## src/rtl/dac_pkg.sv

```systemverilog
// Shared definitions for the audio output path: modulator mode encoding and
// default widths used by the filter and the pwm_pdm_dac stage.
package dac_pkg;

  localparam int DAC_WIDTH   = 16;
  localparam int DAC_PRESC_W = 8;

  typedef enum logic {
    MODE_PWM = 1'b0,
    MODE_PDM = 1'b1
  } dac_mode_e;

endpackage

```

## src/rtl/tick_gen.sv

```systemverilog
// Modulator rate prescaler: asserts tick once every presc+1 enabled clocks.
// Holds its count at zero while disabled or while the owner requests a clear.
module tick_gen
  import dac_pkg::*;
#(
  parameter int PRESC_W = DAC_PRESC_W
) (
  input  logic               clk,
  input  logic               rst,
  input  logic               en,
  input  logic               clr,
  input  logic [PRESC_W-1:0] presc,
  output logic               tick
);

  logic [PRESC_W-1:0] pc_q;
  logic [PRESC_W-1:0] pc_d;
  logic               hit;

  // Compare with >= so lowering presc below the running count fires at once
  // instead of wrapping through the whole counter range.
  assign hit  = (pc_q >= presc);
  assign tick = en && !clr && hit;

  always_comb begin
    pc_d = pc_q + 1'b1;
    if (!en || clr || hit) begin
      pc_d = '0;
    end
  end

  always_ff @(posedge clk or posedge rst) begin
    if (rst) begin
      pc_q <= '0;
    end else begin
      pc_q <= pc_d;
    end
  end

endmodule

```

## src/rtl/pwm_pdm_dac.sv

```systemverilog
// Single-bit output stage: converts the filtered sample stream to either a PWM
// waveform or a first-order delta-sigma (PDM) bit stream for an RC filter.
module pwm_pdm_dac
  import dac_pkg::*;
#(
  parameter int WIDTH   = DAC_WIDTH,
  parameter int PRESC_W = DAC_PRESC_W
) (
  input  logic               clk,
  input  logic               rst,
  input  logic [WIDTH-1:0]   din,
  input  logic               en,
  input  logic               mode,
  input  logic [PRESC_W-1:0] presc,
  output logic               dout,
  output logic               sample
);

  localparam logic [WIDTH-1:0] CNT_MAX = '1;

  logic [WIDTH-1:0] cnt_q,  cnt_d;
  logic [WIDTH-1:0] acc_q,  acc_d;
  logic [WIDTH-1:0] hold_q, hold_d;
  dac_mode_e        mode_q, mode_d;
  logic             dout_q, dout_d;
  logic             sample_q, sample_d;

  logic             tick;
  logic             mode_chg;
  logic [WIDTH:0]   acc_sum;

  assign mode_chg = (dac_mode_e'(mode) != mode_q);
  assign acc_sum  = {1'b0, acc_q} + {1'b0, hold_q};

  tick_gen #(
    .PRESC_W(PRESC_W)
  ) u_tick_gen (
    .clk  (clk),
    .rst  (rst),
    .en   (en),
    .clr  (mode_chg),
    .presc(presc),
    .tick (tick)
  );

  // Disable wins over a mode change; a mode change burns one cycle clearing
  // both datapaths so the new modulator always starts from a known state.
  always_comb begin
    cnt_d    = cnt_q;
    acc_d    = acc_q;
    hold_d   = hold_q;
    dout_d   = dout_q;
    sample_d = 1'b0;
    mode_d   = dac_mode_e'(mode);

    if (!en) begin
      cnt_d  = '0;
      acc_d  = '0;
      hold_d = din;
      dout_d = 1'b0;
    end else if (mode_chg) begin
      cnt_d  = '0;
      acc_d  = '0;
      dout_d = 1'b0;
    end else if (mode_q == MODE_PWM) begin
      dout_d = (cnt_q < hold_q);
      if (tick) begin
        cnt_d = cnt_q + 1'b1;
        // New duty is only taken at the period boundary so a period is never torn.
        if (cnt_q == CNT_MAX) begin
          hold_d   = din;
          sample_d = 1'b1;
        end
      end
    end else if (tick) begin
      acc_d    = acc_sum[WIDTH-1:0];
      dout_d   = acc_sum[WIDTH];
      hold_d   = din;
      sample_d = 1'b1;
    end
  end

  always_ff @(posedge clk or posedge rst) begin
    if (rst) begin
      cnt_q    <= '0;
      acc_q    <= '0;
      hold_q   <= '0;
      mode_q   <= MODE_PWM;
      dout_q   <= 1'b0;
      sample_q <= 1'b0;
    end else begin
      cnt_q    <= cnt_d;
      acc_q    <= acc_d;
      hold_q   <= hold_d;
      mode_q   <= mode_d;
      dout_q   <= dout_d;
      sample_q <= sample_d;
    end
  end

  assign dout   = dout_q;
  assign sample = sample_q;

endmodule
```

## config.mk

```make
export PLATFORM = asap7
export DESIGN_NAME = pwm_pdm_dac
export DESIGN_NICKNAME = d
export VERILOG_FILES = /design/src/rtl/dac_pkg.sv /design/src/rtl/tick_gen.sv /design/src/rtl/pwm_pdm_dac.sv
export SDC_FILE = /design/constraint.sdc
export NUM_CORES = 1
export LEC_CHECK = 0
export BUFFER_PORTS_ARGS = -buffer_cell BUFx3_ASAP7_75t_R
export CAP_MARGIN = 20
export CORE_UTILIZATION = 26
export CORNER = WC
export DETAILED_ROUTE_END_ITERATION = 6
export GPL_ROUTABILITY_DRIVEN = 0
export PLACE_DENSITY = 0.5
export SYNTH_ARGS = -nofsm -noshare
export SYNTH_HDL_FRONTEND = slang
export SYNTH_SLANG_ARGS = --single-unit
export TNS_END_PERCENT = 1
```

## constraint.sdc

```tcl
# times in ps, capacitances in fF
create_clock -name clk -period 660 [get_ports clk]
set_clock_uncertainty 15 [all_clocks]
set_input_delay 66 -clock clk [delete_from_list [all_inputs] [get_ports clk]]
set_output_delay 66 -clock clk [all_outputs]
set_load 2 [all_outputs]
```

==> run summary, run 1 <==
M4 routed WL - 56 um
P_int - 110 uW
outcome - finished, final reports clean
largest net degree at the start of global routing - 47
ratio of cells with drive above 1 in the final layout - 0.384
pre-CTS setup slack - 54.3 ps
Wirelength per Cell - 1.94 um
Vias - 4474
CTS Buffer Depth - 2
Yosys reg bits - 59
combinational fraction of design power - 0.228
WP data required - 714 ps
Final Hold Vio Count - 0
register area share after synthesis - 0.357
die extent in x - 17.5 um
PwrDens - 2290 nW/um^2
Slew Limit Fails - 0
Setup WS post-layout - 55.3 ps
Mapped Cells - 455
Root Driver - BUFx4
global-route wire length before repair - 2120 um
Leak - 767 nW
Sw Share - 0.338
number of max-cap violations - 0
number of global-route vias before repair - 4312
fraction of registers with async set/reset - 1.00
WL M2 - 543 um
Primary FF master, synth - DFFASRHQNx1
clock sink count - 59
syn avg cell area - 0.138 sq um
I/O Pins - 30
Synth cell types - 48
most frequent cells in the layout - DFFASRHQNx1, TIEHIx1, INVx1
Seq pwr share - 0.354
die height - 17.5 um
CTS tree - done
Worst-Skew Late Latency - 93 ps
n_diodes - 0
GRT overflow - 0
initial core utilization - 0.263
clock slew at reported path FFs - 34 ps
Worst setup EP type - flip-flop
Hold Path Class - in2reg
area of the core - 239 sq um
Worst Path Arrival - 659 ps
Area Overhead vs Synth - 17.0%
Setup violations, final - 0
VDD IR max - 638 uV
Cell Area, Synth - 62.7 sq um
period utilization - 0.916
Clk pwr share - 0.418
Worst-Margin Slew - 223 ps
M3 wire length - 690 um
number of port buffers - 29
Final ANT Viol Nets - 0
# H-tree levels - 3
Pre-antenna DRT Iters - 4
die area - 307 sq um
Post-route DRC - 0
cts repair resizes - 0
number of synthesis warnings - 1
Site Rows - 57
CP Max Fanout - 7
TritonCTS Buffers - 9
Routed WL - 1320 um
final net count - 590
dpl hpwl - 981 um
unrepaired setup endpoints after global routing - no
kind of critical path - reg2reg
Slew HR - 0.302
via/cell ratio - 6.57
all-layer global routing usage - 0.0544
initial DRC count - 68
final critical-path required period - 605 ps
setup_tns - 0 ps
Max Freq - 1650 MHz
switching pwr - 56.9 uW
type of origin of the critical path - flip-flop
==> area by class of cell <==
type | count | area, sq um
fillers | 1140 | 165
multi-input cells | 325 | 36.1
flip-flops and latches | 59 | 22.4
repair buffers | 64 | 5.13
well taps | 114 | 3.32
tie cells | 59 | 2.58
inverters | 44 | 1.97
clock buffers | 14 | 1.68
clock inverters | 2 | 0.175
==> timing repair <==
action	CTS	global route
setup buffers	0	0
endpoints found under the hold margin	17	2
hold buffers	18	2
==> state kept, by name, indices dropped and copies added (netlist names) <==
name / flops
acc_q: 16
cnt_q: 16
hold_q: 16
u_tick_gen.pc_q: 8
dout: 1
mode_q: 1
sample: 1
==> kinds of logic (layout without fill, tap and decap cells) <==
kind of cell / after synthesis / in the layout / share of synthesized area
AO/OA/AOI/OAI: 120 / 120 / 0.224
adder cells (fa/ha/maj): 13 / 13 / 0.0272
XOR/XNOR: 37 / 37 / 0.0949
flip-flops: 59 / 59 / 0.357
buffers and inverters: 70 / 124 / 0.0665
AND/OR/NAND/NOR: 155 / 155 / 0.229
other: 1 / 59 / 0.000698
==> per-layer routing <==
layer / share of wire / up-vias / global-route usage
M1: - / 1730 / -
M2: 0.41 / 2551 / 0.120
M3: 0.52 / 154 / 0.115
M4: 0.042 / 39 / 0.0128
M5: 0.023 / 0 / 0.0159
M6: 0 / 0 / 0
M7: 0 / - / 0
==> cell usage after synthesis, types with 3 or more instances <==
| cell | number | area, sq um |
|---|---|---|
| BUFx2 | 15 | 1.09 |
| AO21x2 | 10 | 1.02 |
| BUFx3 | 7 | 0.612 |
| OR2x2 | 12 | 1.05 |
| AND3x1 | 26 | 2.27 |
| NOR2x1 | 31 | 2.71 |
| XOR2x2 | 20 | 3.21 |
| OR4x1 | 5 | 0.510 |
| XNOR2x2 | 16 | 2.57 |
| OR3x1 | 13 | 1.14 |
| OAI22x1 | 8 | 1.17 |
| DFFASRHQNx1 | 59 | 22.4 |
| OA211x2 | 11 | 1.28 |
| NOR3x1 | 4 | 0.642 |
| OA22x2 | 3 | 0.437 |
| AOI21x1 | 5 | 0.583 |
| AO32x1 | 5 | 0.583 |
| AO21x1 | 31 | 2.71 |
| AND2x2 | 27 | 2.36 |
| MAJx2 | 13 | 1.71 |
| OAI21x1 | 16 | 1.87 |
| AO221x1 | 3 | 0.437 |
| AND4x1 | 4 | 0.408 |
| NAND2x1 | 22 | 1.92 |
| OA21x2 | 12 | 1.22 |
| OR5x1 | 3 | 0.350 |
| AO22x1 | 6 | 0.787 |
| INVx1 | 43 | 1.88 |
==> power groups by stage <==
stage	sequential, mW	clock (mW)	combinational [mW]
floorplan	0.0579	0	0.0340
global placement	0.0609	0	0.0364
detailed placement	0.0610	0	0.0366
CTS	0.0595	0.0718	0.0382
global route	0.0598	0.0750	0.0404
finish	0.0595	0.0703	0.0383
==> path summary, 6_finish.rpt <==
check,cells past startpoint,from,slack [ps],to
max,8,u_tick_gen.pc_q[0],55,cnt_q[9]
min reg2reg,1,acc_q[10],83,acc_q[10]
max reg2reg,8,u_tick_gen.pc_q[0],55,cnt_q[9]
min in group asynchronous,2,rst,11,acc_q[10]
max in group asynchronous,3,rst,465,hold_q[14]
min,3,din[11],9,hold_q[11]
==> worst max-delay path: stages, from the launching register on <==
cell and delay, ps:
DFFASRHQNx1 120, OA211x2 75, OA222x2 48, OA31x2 39, OA211x2 56, OR3x1 76
OR4x1 84, OAI21x1 24, AND3x2 43
==> metrics by stage <==
stage	hold slack, ps	std cells	total power [mW]	utilization	cell area, sq um
after detailed placement	61.0	645	0.0976	0.294	70.0
after floorplan	32.1	513	0.0918	-	65.2
final	8.61	681	0.168	0.307	73.3
after CTS	2.02	679	0.170	0.307	73.2
after global placement	61.0	645	0.0972	0.294	70.0
after global routing	0.130	681	0.175	0.307	73.3
No activity file was read; power rests on OpenSTA's default activity.
==> inputs of run 2 (changes only) <==
Settings changed: CORE_UTILIZATION 26 to 50, PLACE_DENSITY 0.5 to 0.77.
==> run summary, run 2 (synthesized netlist as in run 1, its figures left out) <==
outcome - finished, final reports clean (unchanged)
grt peak-use layer - M2 (unchanged)
Root Driver - BUFx4 (unchanged)
Setup violations, final - 0 (unchanged)
combinational fraction of design power - 0.226 (was 0.228)
Global Route M2 Usage - 0.178 (was 0.120)
Sw Share - 0.330 (was 0.338)
Area Overhead vs Synth - 15.1% (was 17.0%)
number of port buffers - 29 (unchanged)
all-layer global routing usage - 0.0835 (was 0.0544)
via/cell ratio - 6.97 (was 6.57)
Site Rows - 41 (was 57)
Pre-antenna DRT Iters - 3 (was 4)
unrepaired setup endpoints after global routing - no (unchanged)
final critical-path required period - 606 ps (was 605 ps)
Worst Path Arrival - 654 ps (was 659 ps)
Wirelength per Cell - 1.78 um (was 1.94 um)
largest net degree at the start of global routing - 48 (was 47)
die area - 174 sq um (was 307 sq um)
WP data required - 708 ps (was 714 ps)
CTS tree - done (unchanged)
Final Core Density - 0.586 (was 0.307)
GRT overflow - 0 (unchanged)
R2R Setup Slk - 54 ps (was 55 ps)
kind of critical path - reg2reg (unchanged)
Worst-Skew Late Latency - 91 ps (was 93 ps)
# H-tree levels - 3 (unchanged)
TritonCTS Buffers - 9 (unchanged)
setup_tns - 0 ps (unchanged)
biggest registers after layout - acc_q x16, cnt_q x16, hold_q x16 (unchanged)
M4 routed WL - 75 um (was 56 um)
Clk pwr share - 0.414 (was 0.418)
Vias - 4504 (was 4474)
ratio of cells with drive above 1 in the final layout - 0.381 (was 0.384)
period utilization - 0.919 (was 0.916)
Leak - 763 nW (was 767 nW)
number of max-cap violations - 0 (unchanged)
Final ANT Viol Nets - 0 (unchanged)
Post CTS Setup Buffer Count - 0 (unchanged)
WL M2 - 430 um (was 543 um)
most frequent cells in the layout - DFFASRHQNx1, TIEHIx1, INVx1 (unchanged)
reg-to-reg startpoint - u_tick_gen.pc_q[0] (unchanged)
final net count - 587 (was 590)
n_diodes - 0 (unchanged)
Critical Path Start - u_tick_gen.pc_q[0] (unchanged)
Slew HR - 0.322 (was 0.302)
Pwr Total - 166 uW (was 168 uW)
cts hold-fix bufs - 18 (unchanged)
Seq pwr share - 0.360 (was 0.354)
Max Freq - 1650 MHz (about the same)
M3 Resource Use GR - 0.177 (was 0.115)
I/O Pins - 30 (unchanged)
global-route wire length before repair - 1920 um (was 2120 um)
Final Hold Vio Count - 0 (unchanged)
CP Max Fanout - 7 (unchanged)
Slew Limit Fails - 0 (unchanged)
area of the core - 123 sq um (was 239 sq um)
die extent in x - 13.2 um (was 17.5 um)
initial core utilization - 0.509 (was 0.263)
type of origin of the critical path - flip-flop (unchanged)
M4 usage - 0.0203 (was 0.0128)
initial DRC count - 136 (was 68)
Routed WL - 1150 um (was 1320 um)
Worst-Margin Slew - 217 ps (was 223 ps)
die height - 13.2 um (was 17.5 um)
dpl hpwl - 859 um (was 981 um)
Setup WS post-layout - 53.5 ps (was 55.3 ps)
PwrDens - 2300 nW/um^2 (was 2290 nW/um^2)
Post-route DRC - 0 (unchanged)
pre-CTS setup slack - 58.4 ps (was 54.3 ps)
number of global-route vias before repair - 4270 (was 4312)
clock sink count - 59 (unchanged)
P_int - 110 uW (about the same)
clock slew at reported path FFs - 31 ps (was 34 ps)
cts repair resizes - 0 (unchanged)
Hold Path Class - in2async (was in2reg)
Worst setup EP type - flip-flop (unchanged)
CTS Buffer Depth - 2 (unchanged)
VDD IR max - 1270 uV (was 638 uV)
M3 wire length - 607 um (was 690 um)
switching pwr - 54.7 uW (was 56.9 uW)
==> run 2: metal layers <==
layer	share of wire	up-vias
M4	0.065	42
M6	0	0
M5	0.036	0
M1	-	1723
M3	0.53	206
M7	0	-
M2	0.37	2533
==> run 2: through the flow <==
| stage | area, sq um | hold slack (ps) | instances |
|---|---|---|---|
| floorplan | 65.2 | 32.1 | 513 |
| global placement | 69.0 | 60.4 | 612 |
| detailed placement | 69.0 | 60.6 | 612 |
| CTS | 72.2 | 3.27 | 646 |
| global route | 72.2 | 1.90 | 646 |
| finish | 72.2 | 7.05 | 646 |
==> run 2: worst paths after layout <==
| path | end | depth (start not counted) |
|---|---|---|
| min in group clk | cnt_q[1] | 2 |
| hold / removal | acc_q[1] | 2 |
| setup / recovery | cnt_q[9] | 8 |
| max in group asynchronous | cnt_q[1] | 3 |
| hold reg to reg | acc_q[11] | 1 |
| setup reg to reg | cnt_q[9] | 8 |
==> run 2: layout make-up <==
cell class | count | area [sq um]
fill | 639 | 51.0
multi-input combinational | 325 | 36.1
sequential | 59 | 22.4
timing repair buffer | 61 | 4.88
tie | 59 | 2.58
tap | 82 | 2.39
inverter | 44 | 1.97
clock buffer | 13 | 1.65
clock inverter | 3 | 0.219
==> run 2: power groups by stage <==
stage,sequential [mW],combinational [mW],clock [mW]
finish,0.0596,0.0374,0.0686
global route,0.0599,0.0393,0.0723
CTS,0.0596,0.0372,0.0694
detailed placement,0.0610,0.0357,0
global placement,0.0610,0.0352,0
floorplan,0.0579,0.0340,0
==> run 2: critical path: stages, from the launching register on <==
cell         delay (ps)
DFFASRHQNx1         119
OA211x2              75
OA222x2              47
OA31x2               39
OA211x2              56
OR3x1                73
OR4x1                85
OAI21x1              24
AND3x2               43
==> inputs of run 3 (changes only) <==
Settings changed: PLACE_DENSITY 0.77 to 0.7.
==> run summary, run 3 (synthesized netlist as in run 1, its figures left out) <==
Post-route DRC - 0 (unchanged)
dpl hpwl - 874 um (was 859 um)
clock slew at reported path FFs - 31 ps (about the same)
Worst-Margin Slew - 195 ps (was 217 ps)
initial core utilization - 0.509 (unchanged)
Hold Path Class - in2async (unchanged)
reg-to-reg startpoint - cnt_q[9] (was u_tick_gen.pc_q[0])
Setup WS post-layout - 56.0 ps (was 53.5 ps)
CTS Buffer Depth - 2 (unchanged)
Final ANT Viol Nets - 0 (unchanged)
Worst Reg-to-Reg Cells - 9 (was 8)
number of global-route vias before repair - 4217 (was 4270)
Final Hold Vio Count - 0 (unchanged)
VDD IR max - 1390 uV (was 1270 uV)
Worst setup EP type - flip-flop (unchanged)
M3 wire length - 581 um (was 607 um)
setup_tns - 0 ps (unchanged)
biggest registers after layout - acc_q x16, cnt_q x16, hold_q x16 (unchanged)
global-route wire length before repair - 1920 um (unchanged)
Post CTS Setup Buffer Count - 0 (unchanged)
R2R Setup Slk - 56 ps (was 54 ps)
Slew HR - 0.390 (was 0.322)
Routed WL - 1160 um (was 1150 um)
WL M2 - 476 um (was 430 um)
Critical Path Start - cnt_q[9] (was u_tick_gen.pc_q[0])
all-layer global routing usage - 0.0842 (was 0.0835)
CP Max Fanout - 32 (was 7)
WP data required - 727 ps (was 708 ps)
Pre-antenna DRT Iters - 3 (unchanged)
n_diodes - 0 (unchanged)
Worst-Skew Late Latency - 90 ps (was 91 ps)
Pwr Total - 161 uW (was 166 uW)
ratio of cells with drive above 1 in the final layout - 0.380 (was 0.381)
kind of critical path - reg2reg (unchanged)
Root Driver - BUFx4 (unchanged)
# H-tree levels - 3 (unchanged)
type of origin of the critical path - flip-flop (unchanged)
Vias - 4444 (was 4504)
initial DRC count - 52 (was 136)
via/cell ratio - 6.89 (was 6.97)
Max Freq - 1660 MHz (was 1650 MHz)
number of max-cap violations - 0 (unchanged)
outcome - finished, final reports clean (unchanged)
clock sink count - 59 (unchanged)
PwrDens - 2240 nW/um^2 (was 2300 nW/um^2)
most frequent cells in the layout - DFFASRHQNx1, TIEHIx1, INVx1 (unchanged)
Setup violations, final - 0 (unchanged)
TritonCTS Buffers - 9 (unchanged)
area of the core - 123 sq um (unchanged)
r2r endpoint - hold_q[4] (was cnt_q[9])
CTS tree - done (unchanged)
die height - 13.2 um (unchanged)
die extent in x - 13.2 um (unchanged)
Wirelength per Cell - 1.80 um (was 1.78 um)
GRT overflow - 0 (unchanged)
final net count - 587 (unchanged)
largest net degree at the start of global routing - 43 (was 48)
Site Rows - 41 (unchanged)
period utilization - 0.915 (was 0.919)
I/O Pins - 30 (unchanged)
number of port buffers - 29 (unchanged)
Area Overhead vs Synth - 15.0% (was 15.1%)
M4 routed WL - 72 um (was 75 um)
final critical-path required period - 604 ps (was 606 ps)
cts repair resizes - 0 (unchanged)
Worst Path Arrival - 671 ps (was 654 ps)
pre-CTS setup slack - 58.0 ps (was 58.4 ps)
Leak - 761 nW (was 763 nW)
CP endpoint - hold_q[4] (was cnt_q[9])
top sig layer - M5 (unchanged)
unrepaired setup endpoints after global routing - no (unchanged)
Slew Limit Fails - 0 (unchanged)
die area - 174 sq um (unchanged)
fillcell total - 673 (was 639)
[run 3: changes by cell type in the layout (fill, tap and decap cells not counted)]
| cell | change |
|---|---|
| BUFx2 | +1 |
| BUFx6f | +1 |
| BUFx8 | -1 |
| INVx3 | -2 |
[run 3: worst min-delay path by stage]
stage                           end  depth (start not counted)
after detailed placement     mode_q                          1
after floorplan              mode_q                          0
after global routing       acc_q[8]                          2
final                      acc_q[2]                          2
after CTS                 hold_q[3]                          2
after global placement       mode_q                          1
[run 3: worst max-delay path, stage by stage, from the launching register on]
cell	delay, ps
DFFASRHQNx1	119
OR5x1	87
OR4x2	82
OR5x1	87
INVx2	18
AOI21x1	20
OAI21x1	25
BUFx6f	58
NOR2x1	29
AO21x2	43
[run 3: report_power, final]
group | switching [mW] | leakage, nW | internal (mW)
sequential | 0.00472 | 117 | 0.0544
combinational | 0.0190 | 615 | 0.0186
clock | 0.0290 | 28.6 | 0.0347
[run 3: through the flow]
stage                     cells   util  area (sq um)  hold slack (ps)
final                       645  0.585          72.1             4.72
after CTS                   645  0.585          72.1             1.68
after global routing        645  0.585          72.1             2.05
after global placement      612  0.561          69.1             59.9
after detailed placement    612  0.561          69.1             60.7
after floorplan             513      -          65.2             32.1
[run 3: per-layer routing]
metal  vias up  track usage
M1        1724            -
M7           -            0
M6           0            0
M4          31       0.0190
M3         188        0.168
M5           0       0.0305
M2        2501        0.196
[run 3: final cells by class]
| type | instances | area, sq um | area share |
|---|---|---|---|
| multi-input cells | 325 | 36.1 | 0.501 |
| flip-flops and latches | 59 | 22.4 | 0.310 |
| repair buffers | 61 | 4.96 | 0.0688 |
| tie cells | 59 | 2.58 | 0.0358 |
| well taps | 82 | 2.39 | 0.0332 |
| inverters | 44 | 1.97 | 0.0273 |
| clock buffers | 14 | 1.62 | 0.0225 |
| clock inverters | 1 | 0.0729 | 0.00101 |
[run 3: repair_timing]
item / in CTS / in global routing
hold buffers: 18 / 0
endpoints found under the hold margin: 17 / 0
setup endpoints to repair: 0 / 0
